--- src/rtl/pcpu_pkg.sv ---
// Shared constants and types for the CPU instruction-fetch front end.
package pcpu_pkg;

   localparam logic [31:0] TEXT_BASE_DEFAULT = 32'h0040_0000;
   localparam int unsigned INST_W = 32;

   typedef struct packed {
      logic [31:0]       pc;
      logic [INST_W-1:0] inst;
   } ifq_entry_t;

endpackage

--- src/rtl/ifq_fifo.sv ---
// Synchronous show-ahead FIFO: head entry is visible on dout while count != 0.
// Clear takes priority over push and pop in the same cycle.
module ifq_fifo #(
   parameter int unsigned DEPTH = 4,
   parameter int unsigned W     = 64
) (
   input  logic                       clk,
   input  logic                       rst,
   input  logic                       clear,
   input  logic                       push,
   input  logic                       pop,
   input  logic [W-1:0]               din,
   output logic [W-1:0]               dout,
   output logic [$clog2(DEPTH+1)-1:0] count
);

   localparam int unsigned AW = $clog2(DEPTH);
   localparam int unsigned CW = $clog2(DEPTH+1);

   logic [W-1:0]  mem [DEPTH];
   logic [AW-1:0] rd_ptr;
   logic [AW-1:0] wr_ptr;
   logic          do_push;
   logic          do_pop;

   // Qualify pop by non-empty; a push into a full queue is only taken alongside a pop.
   always_comb begin
      do_pop  = pop && (count != '0);
      do_push = push && ((count != CW'(DEPTH)) || do_pop);
      dout    = mem[rd_ptr];
   end

   // Storage, pointers and occupancy count.
   always_ff @(posedge clk) begin
      if (!rst) begin
         rd_ptr <= '0;
         wr_ptr <= '0;
         count  <= '0;
         for (int unsigned i = 0; i < DEPTH; i++) mem[i] <= '0;
      end else if (clear) begin
         rd_ptr <= '0;
         wr_ptr <= '0;
         count  <= '0;
      end else begin
         if (do_push) begin
            mem[wr_ptr] <= din;
            wr_ptr      <= wr_ptr + AW'(1);
         end
         if (do_pop) rd_ptr <= rd_ptr + AW'(1);
         unique case ({do_push, do_pop})
            2'b10:   count <= count + CW'(1);
            2'b01:   count <= count - CW'(1);
            default: count <= count;
         endcase
      end
   end

endmodule

--- src/rtl/ifetch_queue.sv ---
// Instruction-fetch front end: issues pipelined in-order imem requests,
// buffers responses in a prefetch queue, and handles redirect squashing.
module ifetch_queue
   import pcpu_pkg::*;
#(
   parameter logic [31:0] TEXT_BASE = TEXT_BASE_DEFAULT,
   parameter int unsigned IMEM_AW   = 11,
   parameter int unsigned DEPTH     = 4
) (
   input  logic               clk,
   input  logic               rst,
   input  logic               redirect_valid,
   input  logic [31:0]        redirect_pc,
   output logic               mem_req,
   output logic [IMEM_AW-1:0] mem_addr,
   input  logic               mem_gnt,
   input  logic               mem_rvalid,
   input  logic [31:0]        mem_rdata,
   output logic               inst_valid,
   output logic [31:0]        inst,
   output logic [31:0]        inst_pc,
   input  logic               inst_ready,
   output logic               fault
);

   localparam int unsigned CW  = $clog2(DEPTH+1);
   localparam logic [CW:0] CAP = (CW+1)'(DEPTH);

   logic [31:0]  fetch_pc;
   logic [31:0]  resp_pc;
   logic [31:0]  off;
   logic [CW-1:0] outstanding;
   logic [CW-1:0] drop;
   logic [CW-1:0] count;
   logic [CW-1:0] out_next;
   logic [CW:0]   inflight;
   logic          legal;
   logic          run;
   logic          grant;
   logic          push;
   logic          pop;
   ifq_entry_t    head;
   ifq_entry_t    push_entry;

   // Address translation, issue cap and handshake qualification.
   always_comb begin
      off        = fetch_pc - TEXT_BASE;
      legal      = (off[1:0] == 2'b00) && ((off >> (IMEM_AW+2)) == '0);
      mem_addr   = off[IMEM_AW+1:2];
      inflight   = {1'b0, count} + {1'b0, outstanding};
      // run holds requests off for the first cycle after reset so every
      // output sits at its reset value then.
      mem_req    = run && legal && !redirect_valid && (inflight < CAP);
      grant      = mem_req && mem_gnt;
      out_next   = outstanding + CW'(grant) - CW'(mem_rvalid);
      push       = mem_rvalid && (drop == '0);
      inst_valid = (count != '0);
      pop        = inst_valid && inst_ready;
      push_entry = '{pc: resp_pc, inst: mem_rdata};
      inst       = head.inst;
      inst_pc    = head.pc;
   end

   // Fetch/response PCs, in-flight and squash counters, fault flag.
   always_ff @(posedge clk) begin
      if (!rst) begin
         fetch_pc    <= TEXT_BASE;
         resp_pc     <= TEXT_BASE;
         outstanding <= '0;
         drop        <= '0;
         fault       <= 1'b0;
         run         <= 1'b0;
      end else begin
         run         <= 1'b1;
         outstanding <= out_next;
         if (redirect_valid) begin
            fetch_pc <= redirect_pc;
            resp_pc  <= redirect_pc;
            drop     <= out_next;
            fault    <= 1'b0;
         end else begin
            if (grant) fetch_pc <= fetch_pc + 32'd4;
            if (mem_rvalid) begin
               if (drop != '0) drop    <= drop - CW'(1);
               else            resp_pc <= resp_pc + 32'd4;
            end
            if (!legal && (outstanding == '0) && (count == '0)) fault <= 1'b1;
         end
      end
   end

   ifq_fifo #(
      .DEPTH (DEPTH),
      .W     ($bits(ifq_entry_t))
   ) u_fifo (
      .clk   (clk),
      .rst   (rst),
      .clear (redirect_valid),
      .push  (push && !redirect_valid),
      .pop   (pop && !redirect_valid),
      .din   (push_entry),
      .dout  (head),
      .count (count)
   );

endmodule

--- config.mk ---
export PLATFORM = asap7
export DESIGN_NAME = ifetch_queue
export DESIGN_NICKNAME = d
export VERILOG_FILES = /design/src/rtl/pcpu_pkg.sv /design/src/rtl/ifq_fifo.sv /design/src/rtl/ifetch_queue.sv
export SDC_FILE = /design/constraint.sdc
export NUM_CORES = 1
export LEC_CHECK = 0
export ABC_AREA = 1
export BUFFER_PORTS_ARGS = -buffer_cell BUFx3_ASAP7_75t_R
export CELL_PAD_IN_SITES_DETAIL_PLACEMENT = 0
export CELL_PAD_IN_SITES_GLOBAL_PLACEMENT = 1
export CORE_MARGIN = 0.5
export CORE_UTILIZATION = 52
export CORNER = TC
export DETAILED_ROUTE_END_ITERATION = 8
export PLACE_DENSITY = 0.95
export SYNTH_ARGS = -nofsm -noshare
export SYNTH_HDL_FRONTEND = slang
export SYNTH_SLANG_ARGS = --single-unit
--- constraint.sdc ---
# times in ps, capacitances in fF
create_clock -name clk -period 692 [get_ports clk]
set_input_delay 0 -clock clk [delete_from_list [all_inputs] [get_ports clk]]
set_output_delay 0 -clock clk [all_outputs]
set_load 1 [all_outputs]
# Word-level counts from Yosys, hierarchy flattened
# Memory sizes are Yosys's and may differ from the RTL's. A register that Yosys moved wholly into a read port is not among the register bits.
# Index checks and enable logic that the tools add are counted.
# classes
addsub,11
magnitude_cmp,1
eq_ne,4
muxes,20
n_bitwise,1
reduce_logical,31
# op_table
operator,count
32-bit 2-to-1 mux,5
"32-bit by 3-bit adder with 32-bit output, second input constant",2
64-bit 2-to-1 mux,1
64-bit OR reduction,1
32-bit zero test,1
"32-bit by 23-bit subtractor with 32-bit output, second input constant",1
1-bit logical AND,13
3-bit zero test,3
3-bit 2-to-1 mux,3
2-bit nonzero test,4
1-bit 2-to-1 mux,7
2-bit 2-to-1 mux,3
3-bit one-hot mux with 2 select lines,1
3-bit nonzero test,2
"3-bit by 1-bit subtractor with 3-bit output, second input constant",2
"2-bit by 1-bit adder with 2-bit output, second input constant",2
3-bit by 3-bit adder with 4-bit output,1
"4-bit by 3-bit < comparator with 1-bit output, second input constant",1
2-bit AND reduction,2
3-bit by 1-bit adder with 3-bit output,1
"3-bit by 1-bit adder with 3-bit output, second input constant",1
"3-bit inequality test, second input constant",1
3-bit by 1-bit subtractor with 3-bit output,1
"2-bit by 1-bit equality test with 1-bit output, second input constant",1
7 further kinds,8
# word_totals
ff_bits,79
ramBits,256
input_bits,70
out_inout_bits,78
word_cells,78
n_memories,1
# mem_list
memory,depth,width,rd,rd_clocked_by_memory_dff,wr,line,text
u_fifo.mem,4,64,1,1,4,ifq_fifo.sv:20,logic [W-1:0] mem [DEPTH];

# Longest topological paths before layout
# Gate-level depths: netlist (run 1).
# logic_depth
word_depth,12
mapped_depth,13
ltp_nobuf,13

# Hierarchy
# Synthesis (run 1) repeated with hierarchy kept, for this count alone.
# unflattened
cells_unflattened,1950
area_unflattened_um2,263.898
# modules_own_cells
mod,n_inst,cells_each,area_per_inst_um2,seq_area_each_um2
ifq_fifo,1,1341,193.856,77.274
ifetch_queue,1,609,70.042,20.412

# Worst setup path after synthesis (run 1)
# No wires, ideal clock.
# synth_path
kind,flip-flop to flip-flop
start,register fetch_pc[22]
end,register drop[1]
setup_ps,17.9
arrival_time_ps,364.3
required_time_ps,674.1
slack_ps,309.8
stages_incl_launch_ff,13
n_path_buf,0
period_less_slack_ps,382.2
cell_sequence,DFFHQNx1 INVx1 NAND2x1 NOR2x1 NAND2x1 NOR3x1 NAND3x1 NOR2x1 OA21x2 FAx1 OA21x2 NOR2x1 OA21x2
# synth_between
elab_chain_cells,10
# synth_lines
item,line,text
"start, declared",ifetch_queue.sv:29,logic [31:0] fetch_pc;
"start signal, assigned",ifetch_queue.sv:77,fetch_pc <= redirect_pc;
"start signal, assigned",ifetch_queue.sv:82,if (grant) fetch_pc <= fetch_pc + 32'd4;
32-bit by 23-bit subtractor with 32-bit output,ifetch_queue.sv:47,off = fetch_pc - TEXT_BASE;
32-bit zero test,ifetch_queue.sv:48,legal = (off[1:0] == 2'b00) && ((off >> (IMEM_AW+2)) == '0);
1-bit logical AND,ifetch_queue.sv:48,
1-bit logical AND (3 in series),ifetch_queue.sv:53,mem_req = run && legal && !redirect_valid && (inflight < CAP);
1-bit logical AND,ifetch_queue.sv:54,grant = mem_req && mem_gnt;
3-bit by 1-bit adder with 3-bit output,ifetch_queue.sv:55,out_next = outstanding + CW'(grant) - CW'(mem_rvalid);
3-bit by 1-bit subtractor with 3-bit output,ifetch_queue.sv:55,
3-bit 2-to-1 mux,ifetch_queue.sv:76,if (redirect_valid) begin
"end signal, assigned",ifetch_queue.sv:79,drop <= out_next;
"end signal, assigned",ifetch_queue.sv:84,if (drop != '0) drop <= drop - CW'(1);
"end, declared",ifetch_queue.sv:33,logic [CW-1:0] drop;
# No other way between the ends.
# A chain may end at the register's enable or synchronous reset.

==> results.sh, run 1 <==
export IMPL_postCtsSetupBuffers=0
export IMPL_cap_violations=0
export IMPL_r2r_cells=11
export IMPL_portBuffers=147
export IMPL_syn_nets=1909
export IMPL_clk_pin_slew_ps=15
export IMPL_skew_ps=8.947
export IMPL_syn_area_um2=232.8
export IMPL_final_setup_tns_ps=0
export IMPL_cts_root_buf="BUFx4"
export IMPL_status="finished, final reports clean"
export IMPL_period_needed_ps=578.2
export IMPL_cellPowerDensity_nw_per_um2=4674
export IMPL_final_cells=2491
export IMPL_wirelength_um=5431
export IMPL_cp_max_fo=64
export IMPL_synth_seq_area_share_pct=41.96
export IMPL_async_flop_share_pct=0
export IMPL_fp_dieW_um=22.16
export IMPL_synth_comb_area_leader="compound AO/OA/AOI/OAI gates"
export IMPL_dp_cells=2029
export IMPL_die_h_um=22.16
export IMPL_clock_path_buffers=3
export IMPL_synth_warnings=1
export IMPL_clock_sinks=335
export IMPL_post_dp_cell_area_um2=241.5
export IMPL_io_pins=148
export IMPL_grt_overflow_total=0
export IMPL_rsz0062_at_grt="false"
export IMPL_drive_gt1_share_pct=39.83
export IMPL_drt_initial_drc_count=344
export IMPL_tritoncts="done"
export IMPL_synth_compound_gate_area_share_pct=32.44
export IMPL_grt_max_degree=104
export IMPL_finalCritPeriodShare_pct=83.56
export IMPL_core_rowCount=78
export IMPL_maxSlewViolCount=0
export IMPL_place_detailed_hpwl_um=3057
export IMPL_dr_pass1_iters=4
export IMPL_start_util_pct=52.35
export IMPL_drc_errors=0
export IMPL_holdPathStages=5
export IMPL_hold_viol_final=0
export IMPL_nets=2375
export IMPL_vias=17990
export IMPL_synth_ff_type="DFFHQNx1"
export IMPL_clock_latency_ps=104
export IMPL_vias_per_cell=7.224
export IMPL_dieArea_um2=491.0
export IMPL_htree_num_levels=2
export IMPL_tightest_slew_ps=288.4
export IMPL_gp_congestion=0.5438
export IMPL_synth_simple_gate_area_share_pct=13.99
export IMPL_grt_usage_pct=13.35
export IMPL_fmax_mhz=1729
export IMPL_postLayoutCoreUtil_pct=63.26
export IMPL_core_um2=444.7
export IMPL_synth_top_area_cell="DFFHQNx1"
export IMPL_ys_ff_latch=335
export IMPL_grt_pass1_wl_um=8528
export IMPL_synthCells=1838
export IMPL_postSynthAreaPerCell_um2=0.1267
export IMPL_final_area_um2=281.3
export IMPL_yosysTopAreaCellShare_pct=41.96
export IMPL_critPathKind="reg2reg"
export IMPL_setup_viol=0
export IMPL_worstPathArrival_ps=673
export IMPL_crit_path_start_kind="flip-flop"
export IMPL_ant_nets=0
export IMPL_grt_pass1_vias=17210
export IMPL_synthXorXnorAreaFrac_pct=0.8268
export IMPL_end_kind="flip-flop"
export IMPL_p_leak_nw=267.8
export IMPL_area_growth_pct=20.83
export IMPL_synth_most_common_cell="INVx1"
export IMPL_synth_cell_type_count=38
export IMPL_wl_per_cell_um=2.180
export IMPL_synth_area_leaders="DFFHQNx1 (42%), AO21x1 (12%), AO22x2 (11%), INVx1 (6.3%), NAND2x1 (5.7%)"
export IMPL_cts_made_buffers=41
export IMPL_synth_fa_ha_area_share_pct=0.08769
export IMPL_diodes=0
export IMPL_cp_required_ps=787
export IMPL_relSlewSlack_pct=9.871
export IMPL_ir_drop_v=0.002316
export IMPL_synth_common_cells="INVx1 (337), DFFHQNx1 (335), AO21x1 (313)"
export IMPL_min_path_type="in2reg"
what timing repair did:
| item | 4_1_cts | 5_1_grt |
|---|---|---|
| resized for setup | 0 | 0 |
| setup endpoints to repair | 0 | 0 |
| endpoints found under the hold margin | 206 | 5 |
| hold buffers | 384 | 4 |
per-layer routing:
metal | routed length, um | up-vias | global-route usage, % | share of wire [%]
M5 | 142 | 0 | 2.850 | 2.6
M6 | 0 | 0 | 0 | 0
M4 | 571 | 153 | 2.380 | 11
M2 | 1988 | 9670 | 31.15 | 37
M1 | - | 7022 | - | -
M7 | 0 | - | 0 | 0
M3 | 2728 | 1149 | 28.41 | 50
report_power, final:
part           leakage (nW)  internal, W  switching, W  total (W)
combinational           178    0.0000915     0.0000893   0.000181
clock                  15.4     0.000306      0.000215   0.000521
sequential             74.0     0.000598     0.0000146   0.000613
final cells by class:
| cell class | count | area, um2 |
|---|---|---|
| clock buffers | 71 | 11.18 |
| well taps | 156 | 4.549 |
| flip-flops and latches | 335 | 97.73 |
| repair buffers | 546 | 42.22 |
| multi-input cells | 1038 | 110.2 |
| inverters | 342 | 15.12 |
| fillers | 2068 | 163.4 |
| clock inverters | 3 | 0.2624 |
flip-flops by register name, indices dropped and copies added, names as in the netlist, named ones only:
signal         cells
fault              1
fetch_pc          31
run                1
resp_pc           31
outstanding        3
drop               3
u_fifo.rd_ptr      2
u_fifo.mem       256
u_fifo.wr_ptr      2
u_fifo.count       3
path summary, 6_finish.rpt:
check,startpoint,to,slack [ps]
max reg2reg,u_fifo.count[1],u_fifo.mem[2][23],114
max,u_fifo.count[1],u_fifo.mem[2][23],114
min,rst,run,5
min reg2reg,u_fifo.mem[3][55],u_fifo.mem[3][55],53
worst max-delay path: stages, from the launching register on:
cell	delay (ps)
DFFHQNx1	74
AND2x4	34
NAND2x2	12
AND3x4	29
BUFx2	20
INVx2	10
AO21x2	33
NOR2x2	40
AND2x4	80
NOR2x2	125
AO22x2	66
BUFx2	21
kinds of logic (layout without fill, tap and decap cells):
group	Yosys count	in the layout
compound gates	674	674
buf+inv	465	962
simple gates	351	351
flops	335	335
xor+xnor	12	12
fa+ha+maj	1	1
cells in the final DEF (no fill, tap or decap), types with 49 or more instances in the layout:
cell type / count
AOI21x1: 49
AO22x1: 65
BUFx2: 398
BUFx3: 156
NOR2x1: 71
INVx1: 335
AO22x2: 180
AO21x1: 313
DFFHQNx1: 333
NAND2x1: 153
metrics by stage:
step | power (W) | setup slack (ps) | hold slack, ps
after detailed placement | 0.0007735 | 170.4 | 26.17
after floorplan | 0.0007393 | 309.8 | -10.61
final | 0.001315 | 113.8 | 5.465
after CTS | 0.001312 | 130.7 | 0.07663
after global routing | 0.001343 | 102.3 | 0.05033
after global placement | 0.0007719 | 181.1 | 26.17
No activity file was read; power rests on OpenSTA's default activity.
==> inputs of run 2 (changes only) <==
Settings changed: CORE_UTILIZATION 52 to 48, PLACE_DENSITY 0.95 to 0.92.
Clock period 692 ps to 570 ps, I/O delays scaled along.
==> run 2 against run 1 <==
  * Global-route usage is 1.4 points lower
  * Sequential power up 21%
  * Total power rose by 12%
  * Core utilization shrank 6.3 points
  * Final area fell by 2.6%
  * Largest power group unchanged
==> results.sh, run 2 (synthesis results as in run 1) <==
export IMPL_largest_reg_flops=256
export IMPL_crit_path_start_kind="flip-flop"
export IMPL_seq_area_um2=97.73
export IMPL_core_rowCount=81
export IMPL_dr_pass1_iters=4
export IMPL_gp_congestion=0.5432
export IMPL_cp_required_ps=651
export IMPL_htree_num_levels=1
export IMPL_skew_ps=8.425
export IMPL_fillers=2314
export IMPL_grt_max_degree=72
export IMPL_clock_path_buffers=3
export IMPL_clock_latency_ps=90
export IMPL_tritoncts="done"
export IMPL_end_kind="flip-flop"
export IMPL_rsz0062_at_grt="false"
export IMPL_dieArea_um2=530.0
export IMPL_area_growth_pct=17.65
export IMPL_grt_overflow_total=0
export IMPL_finalCritPeriodShare_pct=83.21
export IMPL_die_h_um=23.02
export IMPL_cap_violations=0
export IMPL_grt_pass1_wl_um=8361
export IMPL_min_path_type="in2reg"
export IMPL_cts_resized=0
export IMPL_start_util_pct=48.43
export IMPL_largest_register="u_fifo.mem"
export IMPL_wirelength_um=5291
export IMPL_grt_pass1_vias=16630
export IMPL_final_setup_tns_ps=0
export IMPL_cpMaxStageDelayCell="NOR2x2"
export IMPL_clk_pin_slew_ps=19
export IMPL_core_um2=480.7
export IMPL_fp_dieW_um=23.02
export IMPL_power_total_w=0.001472
export IMPL_path_buf_inv=3
export IMPL_post_dp_cell_area_um2=242.1
export IMPL_setup_viol=0
export IMPL_clock_sinks=335
export IMPL_io_pins=148
export IMPL_final_area_um2=273.9
export IMPL_diodes=0
export IMPL_hold_viol_final=0
export IMPL_wl_per_cell_um=2.206
export IMPL_vias_per_cell=7.261
export IMPL_crit_family="simple AND/OR/NAND/NOR gates"
export IMPL_multi_input_area_um2=110.2
export IMPL_drc_errors=0
export IMPL_relSlewSlack_pct=14.58
export IMPL_tightest_slew_ps=273.3
export IMPL_worstPathArrival_ps=555
export IMPL_cp_max_fo=64
export IMPL_place_detailed_hpwl_um=3107
export IMPL_portBuffers=147
export IMPL_final_cell_mix="INVx1 (335), DFFHQNx1 (333), BUFx2 (327), AO21x1 (313), AO22x2 (180)"
export IMPL_ant_nets=0
export IMPL_nets=2294
export IMPL_vias=17410
export IMPL_drt_initial_drc_count=258
export IMPL_status="finished, final reports clean"
export IMPL_postCtsSetupBuffers=0
export IMPL_fmax_mhz=2108
export IMPL_layout_commonest_cell="INVx1"
export IMPL_reg_top3="u_fifo.mem: 256 flops, fetch_pc: 31 flops, resp_pc: 31 flops"
export IMPL_reg2reg_slack_ps=96
export IMPL_cts_root_buf="BUFx8"
export IMPL_drive_gt1_share_pct=37.16
export IMPL_cellPowerDensity_nw_per_um2=5374
export IMPL_ir_drop_v=0.004449
export IMPL_period_needed_ps=474.3
export IMPL_crit_chain="NAND2x1 -> INVx1 -> NAND2x1 -> OR3x1 -> AO21x2 -> NOR2x2 -> INVx2 -> NOR2x2 -> NOR2x2 -> AO22x2 -> BUFx2"
export IMPL_cpMostUsedCell="NOR2x2"
export IMPL_critPathKind="reg2reg"
export IMPL_grt_usage_pct=11.93
export IMPL_cts_made_buffers=19
export IMPL_slowest_delay_ps=86
export IMPL_maxSlewViolCount=0
export IMPL_p_leak_nw=260.4
==> run 2: changes by cell type in the layout (fill, tap and decap cells not counted) <==
cell          delta
BUFx8           -34
BUFx10           -4
BUFx4            -5
BUFx24           -1
BUFx3            +2
BUFx16f         +16
INVx8            +1
CKINVDCx5p33     +1
BUFx2           -71
BUFx4f           -4
==> run 2: routing by layer <==
metal  vias up  track usage, %  wire length (um)
M4          88           2.107               509
M3        1049           25.35              2636
M5           0           1.615               100
M1        6842               -                 -
M7           -               0                 0
M2        9433           28.75              2044
M6           0               0                 0
==> run 2: cell type report <==
| cell class | instances | area share [%] |
|---|---|---|
| repair buffers | 487 | 13.91 |
| flip-flops and latches | 335 | 35.68 |
| clock inverters | 5 | 0.2662 |
| clock buffers | 29 | 2.657 |
| inverters | 342 | 5.521 |
| well taps | 162 | 1.725 |
| multi-input cells | 1038 | 40.24 |
==> run 2: stage by stage <==
stage / hold WS [ps] / instances / setup WS [ps] / utilization, %
global route: 0.1676 / 2398 / 86.77 / 56.98
detailed placement: 26.50 / 2038 / 132.1 / 50.37
global placement: 26.35 / 2038 / 139.1 / 50.37
CTS: 0.05675 / 2396 / 109.4 / 56.95
finish: 2.534 / 2398 / 95.73 / 56.98
floorplan: -10.61 / 1838 / 187.8 / -
==> run 2: report_power, final <==
part	leakage, nW	internal, W	switching (W)
sequential	74.0	0.000724	0.0000173
clock	11.8	0.000269	0.000249
combinational	175	0.000106	0.000106
total	260	0.00110	0.000372
==> run 2: worst min-delay path: cells and delay by family <==
family,cells,cell delay (ps)
and+or+nand+nor,1,19
AOI/OAI and AO/OA,2,40
buffers and inverters,3,48
==> run 2: path summary, 6_finish.rpt <==
path / cells past startpoint / end / startpoint
max: 11 / u_fifo.mem[0][23] / drop[0]
min: 6 / fetch_pc[10] / redirect_pc[10]
max reg2reg: 11 / u_fifo.mem[0][23] / drop[0]
min reg2reg: 1 / u_fifo.mem[3][55] / u_fifo.mem[3][55]
==> run 2: repair_timing <==
action                     in CTS  in global routing
hold endpoints to repair      203                  3
hold buffers                  324                  2
setup endpoints to repair       0                  0
